**config.mk**
```make
export PLATFORM = asap7
export DESIGN_NAME = ps2_rx
export DESIGN_NICKNAME = d
export VERILOG_FILES = /design/src/rtl/ps2_rx.sv
export SDC_FILE = /design/constraint.sdc
export NUM_CORES = 1
export LEC_CHECK = 0
export BUFFER_PORTS_ARGS = -buffer_cell BUFx2_ASAP7_75t_R
export CAP_MARGIN = 30
export CORE_ASPECT_RATIO = 0.7
export CORE_MARGIN = 2
export CORE_UTILIZATION = 25
export CORNER = BC
export DETAILED_ROUTE_END_ITERATION = 8
export HOLD_SLACK_MARGIN = 2.0
export PLACE_DENSITY = 0.53
export SETUP_SLACK_MARGIN = 50.0
export SLEW_MARGIN = 20
export SYNTH_ARGS = -nofsm -noshare
export SYNTH_HDL_FRONTEND = slang
export SYNTH_SLANG_ARGS = --single-unit
export TNS_END_PERCENT = 10
```
**constraint.sdc**
```tcl
# times in ps, capacitances in fF
create_clock -name clock -period 880 [get_ports clock]
set_clock_uncertainty 5 [all_clocks]
set_input_delay 88 -clock clock [delete_from_list [all_inputs] [get_ports clock]]
set_output_delay 88 -clock clock [all_outputs]
set_load 0.5 [all_outputs]
```
**src/rtl/ps2_rx.sv**
```systemverilog
// ps2_rx: PS/2 device-to-host frame receiver with pin filtering, frame checking and inter-edge timeout.
module ps2_rx #(
    parameter int FILTER_LEN = 16,
    parameter int TIMEOUT    = 200000
) (
    input  logic       clock,
    input  logic       kbd_clr,
    input  logic       ps2_clk_in,
    input  logic       ps2_dat_in,
    output logic [7:0] scan_code,
    output logic       scan_valid,
    output logic       frame_err,
    output logic [1:0] err_kind,
    output logic       busy
);
    localparam int TW = $clog2(TIMEOUT);
    localparam logic [TW-1:0] TMAX = TW'(TIMEOUT - 1);

    typedef enum logic [1:0] {IDLE, DATA, PARITY, STOP} state_t;

    logic [1:0]            sync_c, sync_d;
    logic [FILTER_LEN-1:0] hist_c, hist_d;
    logic                  clk_f, dat_f, clk_p, fall, timeout;
    state_t                state, state_n;
    logic [2:0]            cnt, cnt_n;
    logic [7:0]            sh, sh_n, code_n;
    logic                  par, par_n, valid_n, err_n;
    logic [1:0]            kind_n;
    logic [TW-1:0]         tcnt, tcnt_n;

    // Lines reset to the idle-bus level so release of kbd_clr never produces an edge.
    always_ff @(posedge clock or posedge kbd_clr) begin
        if (kbd_clr) begin
            sync_c <= '1;
            sync_d <= '1;
            hist_c <= '1;
            hist_d <= '1;
            clk_f  <= 1'b1;
            dat_f  <= 1'b1;
            clk_p  <= 1'b1;
        end else begin
            sync_c <= {sync_c[0], ps2_clk_in};
            sync_d <= {sync_d[0], ps2_dat_in};
            hist_c <= {hist_c[FILTER_LEN-2:0], sync_c[1]};
            hist_d <= {hist_d[FILTER_LEN-2:0], sync_d[1]};
            clk_f  <= &hist_c ? 1'b1 : ~|hist_c ? 1'b0 : clk_f;
            dat_f  <= &hist_d ? 1'b1 : ~|hist_d ? 1'b0 : dat_f;
            clk_p  <= clk_f;
        end
    end

    assign fall = clk_p & ~clk_f;
    assign busy = state != IDLE;

    always_ff @(posedge clock or posedge kbd_clr) begin
        if (kbd_clr) begin
            state      <= IDLE;
            cnt        <= '0;
            sh         <= '0;
            par        <= 1'b0;
            tcnt       <= '0;
            scan_code  <= '0;
            scan_valid <= 1'b0;
            frame_err  <= 1'b0;
            err_kind   <= '0;
        end else begin
            state      <= state_n;
            cnt        <= cnt_n;
            sh         <= sh_n;
            par        <= par_n;
            tcnt       <= tcnt_n;
            scan_code  <= code_n;
            scan_valid <= valid_n;
            frame_err  <= err_n;
            err_kind   <= kind_n;
        end
    end

    // A fall coinciding with the last timeout count wins over the timeout.
    always_comb begin
        state_n = state;
        cnt_n   = cnt;
        sh_n    = sh;
        par_n   = par;
        code_n  = scan_code;
        valid_n = 1'b0;
        err_n   = 1'b0;
        kind_n  = err_kind;
        timeout = state != IDLE && !fall && tcnt == TMAX;
        tcnt_n  = (state == IDLE || fall || timeout) ? '0 : tcnt + 1'b1;
        if (timeout) begin
            state_n = IDLE;
            err_n   = 1'b1;
            kind_n  = 2'd3;
        end else if (fall) begin
            case (state)
                IDLE: begin
                    state_n = dat_f ? IDLE : DATA;
                    cnt_n   = '0;
                end
                DATA: begin
                    sh_n    = {dat_f, sh[7:1]};
                    cnt_n   = cnt + 1'b1;
                    state_n = cnt == 3'd7 ? PARITY : DATA;
                end
                PARITY: begin
                    par_n   = dat_f;
                    state_n = STOP;
                end
                default: begin
                    state_n = IDLE;
                    if (^{sh, par} && dat_f) begin
                        code_n  = sh;
                        valid_n = 1'b1;
                    end else begin
                        err_n  = 1'b1;
                        kind_n = ^{sh, par} ? 2'd2 : 2'd1;
                    end
                end
            endcase
        end
    end
endmodule

```
==> results_dict.tcl, run 1 <==
set metrics [dict create \
    status "completed" \
    drv_slew 0 \
    regArea_um2 31.5 \
    numCtsBuffers 9 \
    crit_buf_inv 0 \
    synth_area_leader_cell "DFFASRHQNx1" \
    die-area_um2 335 \
    multiInputGateArea_um2 16.2 \
    wirelength_m2_um 343 \
    final_nets 412 \
    p_comb_share_pct 4.5 \
    synth_flop_cell "DFFASRHQNx1" \
    critPathMaxFanout 8 \
    hold_class "flip-flop to flip-flop" \
    critPathMaxStageDelay_ps 55 \
    postCtsSetupRepairBufs 0 \
    cts_buffer_depth 2 \
    wl_m4_um 56 \
    synth_common_cells "83 x DFFASRHQNx1, 59 x INVx1, 25 x AND3x1, 17 x NAND2x1, 15 x AOI21x1" \
    drt-total-wl_um 786 \
    place_congestion 0.518 \
    via_per_inst 6.01 \
    grt_max_degree 55 \
    die-height_um 15.9 \
    dr_wl_m3_um 370 \
    crit_slowest_cell "DFFASRHQNx1" \
    post_cts_resized 0 \
    cts-htree-levels 3 \
    ant_nets 0 \
    grt.busiest_layer "M2" \
    use_m2_pct 7.09 \
    yosysTopAreaCellShare_pct 61.9 \
    ys_ff_latch 83 \
    synthCells 304 \
    path_class "flip-flop to flip-flop" \
    ir_drop_v 0.000965 \
    intPower_mw 0.140 \
    syn_avg_cell_area_um2 0.167 \
    maxCapViolCount 0 \
    setup_violations 0 \
    fmax_ghz 3.61 \
    tightestPinTransition_ps 135 \
    clk_latency_ps 48 \
    pwr-share-seq_pct 49.6 \
    drc 0 \
    cts_tree "done" \
    cellLeakagePower_nw 24.4 \
    relSlewSlack_pct 57.8 \
    cts_root_buffer "BUFx4" \
    async_reset_ff_share_pct 100 \
    synthToLayoutAreaGrowth_pct 16.8 \
    ys_types 30 \
    synth.yosys.seq_area_share_pct 61.9 \
    worstSetupStartpointType "flip-flop" \
    m3_usage_pct 5.36 \
    globalRouteOverflowTotal 0 \
    port_buffers 16 \
    initial_utilization_pct 25.8 \
    drtPass1Iterations 2 \
    setup_tns_ps 0 \
    p_sw_mw 0.0553 \
    core-area_um2 197 \
    vias 2992 \
    p_sw_share_pct 28.3 \
    power_frac_clock_pct 45.9 \
    clock-sinks 83 \
    syn_area_um2 50.8 \
    route.detailed.wl_per_inst_um 1.58 \
    finalPower_mw 0.196 \
    cp-end-kind "flip-flop" \
    yosys_warnings 1 \
    dp.final_hpwl_um 555 \
    grt_setup_unrepaired "no" \
    clk_pin_slew_ps 17 \
    fillers 901 \
    critPathRequiredTime_ps 910 \
    p_per_area_nw_per_um2 3300 \
    drtIter0Drc 99 \
    synth.most_common_cell "DFFASRHQNx1" \
    num_io_pins 17 \
    grt_first_pass_wirelength_um 1300 \
    period_minus_slack_ps 277 \
    timing.final.crit_share_pct 31.5 \
    finalHoldViolations 0 \
    ys_top_cells_by_area "DFFASRHQNx1 62%, INVx1 5.1%, AND3x1 4.3%" \
    drive_gt1_share_pct 18.2 \
    path_cells "OR5x1 > OR4x1 > OR5x2 > OR3x2 > XNOR2x1 > AND2x4" \
    arrival_ps 307 \
    grt_pass1_vias 2767 \
    grt_usage_pct 2.99 \
    critPathTopFamily "simple AND/OR/NAND/NOR gates" \
    rows 43 \
    hold_buffers 0 \
    die_w_um 21.0 \
    m4_usage_pct 1.55 \
    diodes 0 \
]
cell usage in the layout, fill, tap and decap left out:
cell,n
AND2x2,9
INVx1,58
OA21x2,10
BUFx4,9
INVx3,1
OR3x1,8
OR5x1,5
NAND3x1,1
OR2x4,2
OR3x2,1
OR5x2,1
OAI21x1,9
AOI21x1,15
TIEHIx1,83
OR3x4,2
AND4x1,6
AND3x1,25
AND5x1,4
XOR2x2,6
BUFx12,2
NOR2x1,3
NAND2x1,17
BUFx2,19
OA211x2,2
AND2x4,1
XNOR2x1,1
OR4x1,7
OR2x2,2
DFFASRHQNx1,83
XNOR2x2,6
AO21x1,12
INVx2,1
BUFx3,1
power groups by stage:
stage                     clock, mW  combinational [mW]  sequential, mW
after global placement            0             0.00856          0.0996
after global routing         0.0967             0.00963          0.0971
after floorplan                   0             0.00743          0.0995
after CTS                    0.0923             0.00868          0.0971
final                        0.0899             0.00874          0.0971
after detailed placement          0             0.00867          0.0997
stage by stage:
stage	area (um2)	worst slack, ps	util [%]	cells	hold slack [ps]
final	59.3	603	30.1	498	24.7
after global placement	57.7	610	29.3	483	26.0
after global routing	59.3	597	30.1	498	25.3
after CTS	59.3	604	30.1	498	24.6
after floorplan	54.4	526	-	386	25.8
after detailed placement	57.7	607	29.3	483	26.2
routing by layer:
metal  up-vias  share of wire, %
M2        1749                44
M5           0               2.0
M1        1114                 -
M3         112                47
M6           0                 0
M4          17               7.1
M7           -                 0
cell families after synthesis:
kind of cell | synth area share (%)
simple gates | 17.7
flops | 61.9
buf+inv | 6.11
compound gates | 10.0
xor+xnor | 4.13
other cells | 0.0861
area by class of cell:
class                      count  area share (%)
clock inverter                 1           0.123
timing repair buffer          17            2.11
tap                           86            4.23
multi-input combinational    155            27.3
clock buffer                  14            2.70
tie                           83            6.12
inverter                      59            4.37
sequential                    83            53.0
final timing paths:
check | slack [ps] | endpoint | cells past startpoint | startpoint
worst max-delay path | 603 | tcnt[17] | 6 | tcnt[0]
worst min-delay path | 25 | sync_d[1] | 1 | sync_d[0]
worst max register to register | 603 | tcnt[17] | 6 | tcnt[0]
worst min register to register | 25 | sync_d[1] | 1 | sync_d[0]
max in group asynchronous | 665 | hist_c[15] | 3 | kbd_clr
min in group asynchronous | 63 | err_kind[0] | 2 | kbd_clr
registers in the layout (all words and copies together) (netlist names):
register / cells
hist_d: 16
hist_c: 16
state: 2
scan_valid: 1
clk_p: 1
scan_code: 8
clk_f: 1
dat_f: 1
sync_c: 2
cnt: 3
frame_err: 1
par: 1
err_kind: 2
sync_d: 2
sh: 8
tcnt: 18
Power figures use the tool's default switching activity.
==> inputs of run 2 (changes only) <==
- clock period: 880 -> 280 ps (I/O delays scaled with it)
==> run 2 against run 1 <==
- via count is 3.3% higher
- flip-flop and latch count stayed put
- wire length rose by 1.3%
- worst hold slack got worse by 20 ps
- largest power group unchanged
- final cell count up 4.6%
- utilization increased by 0.88 points
- critical path type unchanged
- clock power grew to 2.8 times the previous value
==> results_dict.tcl, run 2 (synthesized netlist as in run 1, its figures left out) <==
set metrics [dict create \
    status "completed" \
    globalRouteOverflowTotal 0 \
    clk_latency_ps 48 \
    diodes 0 \
    wl_m4_um 48 \
    worstSetupStartpointType "flip-flop" \
    timing.final.crit_share_pct 82.3 \
    clk_pin_slew_ps 20 \
    setup_tns_ps 0 \
    tightestPinTransition_ps 91.3 \
    vias 3090 \
    ant_nets 0 \
    initial_utilization_pct 25.8 \
    drt-total-wl_um 796 \
    maxCapViolCount 0 \
    critPathRequiredTime_ps 309 \
    drive_gt1_share_pct 22.5 \
    num_io_pins 17 \
    die-area_um2 335 \
    grt_pass1_vias 2731 \
    cts_tree "done" \
    grt_first_pass_wirelength_um 1320 \
    highest_layer "M5" \
    grt_setup_unrepaired "yes" \
    cts-htree-levels 3 \
    period_minus_slack_ps 231 \
    path_class "flip-flop to flip-flop" \
    grt_usage_pct 2.98 \
    route.detailed.wl_per_inst_um 1.53 \
    hold_class "input port to async pin" \
    cts_root_buffer "BUFx4" \
    clock-sinks 83 \
    setup_violations 0 \
    cellLeakagePower_nw 26.6 \
    critPathMaxFanout 5 \
    core-area_um2 197 \
    regMostFlops "tcnt" \
    arrival_ps 260 \
    drv_slew 0 \
    drtIter0Drc 64 \
    post_dp_cell_area_um2 58.1 \
    grt_max_degree 47 \
    via_per_inst 5.93 \
    r2r_setup_slack_ps 49 \
    die-height_um 15.9 \
    cp-end-kind "flip-flop" \
    drtPass1Iterations 2 \
    final_util_pct 31.0 \
    reg.largest.list "tcnt x18, hist_c x16, hist_d x16" \
    dr_wl_m3_um 367 \
    dp.final_hpwl_um 560 \
    ir_drop_v 0.00325 \
    rows 43 \
    fmax_ghz 4.34 \
    die_w_um 21.0 \
    final_cell_mix "83 x DFFASRHQNx1, 83 x TIEHIx1, 58 x INVx1" \
    fin_area_um2 61.1 \
    drc 0 \
    whs_ps 4.42 \
    largest_register_ffs 18 \
    cts_buffer_depth 2 \
    final_nets 434 \
    relSlewSlack_pct 71.5 \
    port_buffers 16 \
    synthToLayoutAreaGrowth_pct 20.2 \
    finalHoldViolations 0 \
    p_per_area_nw_per_um2 9650 \
    numCtsBuffers 9 \
    wirelength_m2_um 367 \
    place_congestion 0.512 \
    finalPower_mw 0.589 \
]
==> run 2: timing repair <==
action	in CTS	in global routing
cloned	0	1
endpoints found under the hold margin	18	0
pin swaps	2	3
hold buffers	7	0
setup endpoints to repair	10	10
gates resized for setup	1	0
setup buffers	4	6
==> run 2: critical path, cell delays in order, from the launching register on <==
cell,delay (ps)
DFFASRHQNx1,45
OR5x1,37
OR4x1,31
BUFx3,18
OR3x4,33
OR2x2,19
NAND2x1,7
OA211x2,20
==> run 2: cell type report <==
class | count | area (um2)
fill | 877 | 136
sequential | 83 | 31.5
multi-input combinational | 156 | 16.4
tie | 83 | 3.63
timing repair buffer | 38 | 3.05
inverter | 59 | 2.60
tap | 86 | 2.51
clock buffer | 10 | 0.991
clock inverter | 6 | 0.481
==> run 2: stage by stage <==
step	worst slack [ps]	cells
final	49.5	521
after global routing	45.8	521
after detailed placement	40.1	487
after floorplan	19.9	386
after global placement	42.7	487
after CTS	47.0	514
==> run 2: metal layers <==
metal / GRT usage, % / vias to the layer above
M4: 1.37 / 19
M5: 0.517 / 0
M1: - / 1161
M7: 0 / -
M2: 7.45 / 1802
M3: 5.29 / 108
M6: 0 / 0
==> run 2: power by group <==
part	internal [mW]	total (mW)	leakage, nW	switching [mW]
Combinational	0.00640	0.0306	16.5	0.0242
Clock	0.0941	0.254	1.07	0.160
Sequential	0.297	0.304	8.95	0.00768
Total	0.397	0.589	26.6	0.192
==> run 2: path summary, 6_finish.rpt <==
check                           start  cells past startpoint         to
hold reg to reg             sync_d[0]                      1  sync_d[1]
hold / removal                kbd_clr                      3  sync_c[0]
max in group asynchronous     kbd_clr                      5    tcnt[3]
min in group clock         ps2_clk_in                      4  sync_c[0]
setup reg to reg              tcnt[2]                      7   tcnt[11]
setup / recovery              tcnt[2]                      7   tcnt[11]
==> inputs of run 3 (changes only) <==
- clock period: 280 -> 216 ps (I/O delays scaled with it)
==> run 3 against run 2 <==
- flip-flop and latch count unchanged
- final area increased by 4.4%
- count of clock-buffer cells in the layout unchanged
- sequential share of layout area decreased by 2.2 points
- total power increased by 34%
- the flow now finishes with violations (setup timing)
- critical endpoint is now tcnt[17]
- worst setup slack got worse by 59 ps
- utilization increased by 1.4 points
==> results_dict.tcl, run 3 (synthesized netlist as in run 1, its figures left out) <==
set metrics [dict create \
    status "finished, violations left" \
    failed_checks "setup timing" \
    relSlewSlack_pct 65.2 \
    wirelength_m2_um 369 \
    numCtsBuffers 9 \
    globalRouteOverflowTotal 0 \
    post_dp_cell_area_um2 60.8 \
    die-height_um 15.9 \
    drtPass1Iterations 3 \
    clk_latency_ps 48 \
    reg.largest.list "tcnt x18, hist_c x16, hist_d x16" \
    wl_m4_um 56 \
    fmax_ghz 4.43 \
    drt-total-wl_um 818 \
    hold_class "input port to async pin" \
    diodes 0 \
    port_buffers 16 \
    clock-sinks 83 \
    setup_ws_ps -9.50 \
    via_per_inst 5.88 \
    critPathRequiredTime_ps 246 \
    cts_tree "done" \
    tightestPinTransition_ps 111 \
    critPathMaxFanout 2 \
    ant_nets 0 \
    setup_tns_ps -35.3 \
    pre_cts_ws_ps -9.80 \
    period_minus_slack_ps 225 \
    grt_setup_unrepaired "yes" \
    grt_pass1_vias 2955 \
    num_io_pins 17 \
    rows 43 \
    final_cells 545 \
    grt_usage_pct 3.16 \
    r2r_setup_slack_ps -9 \
    ir_drop_v 0.00399 \
    dp.final_hpwl_um 588 \
    place_congestion 0.510 \
    dp.cells 517 \
    worstSetupStartpointType "flip-flop" \
    final_nets 459 \
    cellLeakagePower_nw 31.0 \
    drv_slew 0 \
    maxCapViolCount 0 \
    grt_max_degree 51 \
    final_cell_mix "83 x DFFASRHQNx1, 83 x TIEHIx1, 58 x INVx1" \
    drive_gt1_share_pct 27.9 \
    regMostFlops "tcnt" \
    arrival_ps 255 \
    final_util_pct 32.4 \
    die_w_um 21.0 \
    setup_violations 5 \
    synthToLayoutAreaGrowth_pct 25.5 \
    timing.final.crit_share_pct 104 \
    drtIter0Drc 109 \
    core-area_um2 197 \
    initial_utilization_pct 25.8 \
    cts_buffer_depth 2 \
    largest_register_ffs 18 \
    dr_wl_m3_um 376 \
    route.detailed.wl_per_inst_um 1.50 \
    cts_root_buffer "BUFx4" \
    die-area_um2 335 \
    vias 3203 \
    finalHoldViolations 0 \
    clk_pin_slew_ps 20 \
    cts-htree-levels 3 \
    fin_area_um2 63.8 \
    path_class "flip-flop to flip-flop" \
    p_per_area_nw_per_um2 12400 \
    grt_first_pass_wirelength_um 1390 \
    drc 0 \
    cp-end-kind "flip-flop" \
]
-- run 3: cell count changes in the layout (fill, tap and decap cells not counted), sizes merged --
cell	previous run	this run
NOR2	4	3
BUF	48	74
INV	65	64
-- run 3: through the flow --
step           hold slack, ps  total power [mW]
4_1_cts                  9.84             0.800
5_1_grt                  9.56             0.821
6_report                 10.1             0.792
3_3_place_gp             17.8             0.442
3_5_place_dp             17.8             0.443
2_1_floorplan            6.63             0.435
-- run 3: report_power, final --
group	total (mW)	switching, mW	internal (mW)
Sequential	0.394	0.00994	0.384
Clock	0.356	0.210	0.146
Combinational	0.0415	0.0318	0.00968
-- run 3: critical path, cell delays in order, from the launching register on --
cell and delay (ps):
DFFASRHQNx1 45, OR5x1 38, OR4x1 28, OR5x2 42, OR3x2 28, XNOR2x1 11
AND2x4 15
-- run 3: layout make-up --
class	instances	area (um2)
inverter	59	2.60
tap	86	2.51
sequential	83	31.5
timing repair buffer	64	5.45
tie	83	3.63
multi-input combinational	155	16.5
fill	904	133
clock inverter	5	0.437
clock buffer	10	1.15
-- run 3: per-layer routing --
layer,vias to the layer above,global-route usage [%],part of all wire [%]
M1,1209,-,-
M2,1855,7.86,45
M3,119,5.60,46
M4,20,1.38,6.8
M5,0,0.665,1.8
M6,0,0,0
M7,-,0,0
-- run 3: final timing paths --
path / startpoint / endpoint / cells after the start
min in group clock: ps2_clk_in / sync_c[0] / 5
max reg2reg: tcnt[4] / tcnt[17] / 6
min: kbd_clr / sync_c[1] / 5
min reg2reg: sync_d[0] / sync_d[1] / 1
max in group asynchronous: kbd_clr / dat_f / 5
max: tcnt[4] / tcnt[17] / 6
-- run 3: what timing repair did --
action,4_1_cts,5_1_grt
pin swaps,26,25
endpoints found under the hold margin,9,0
gates resized for setup,5,7
setup buffers,2,0
hold buffers,11,0
endpoints found under the setup margin,37,40
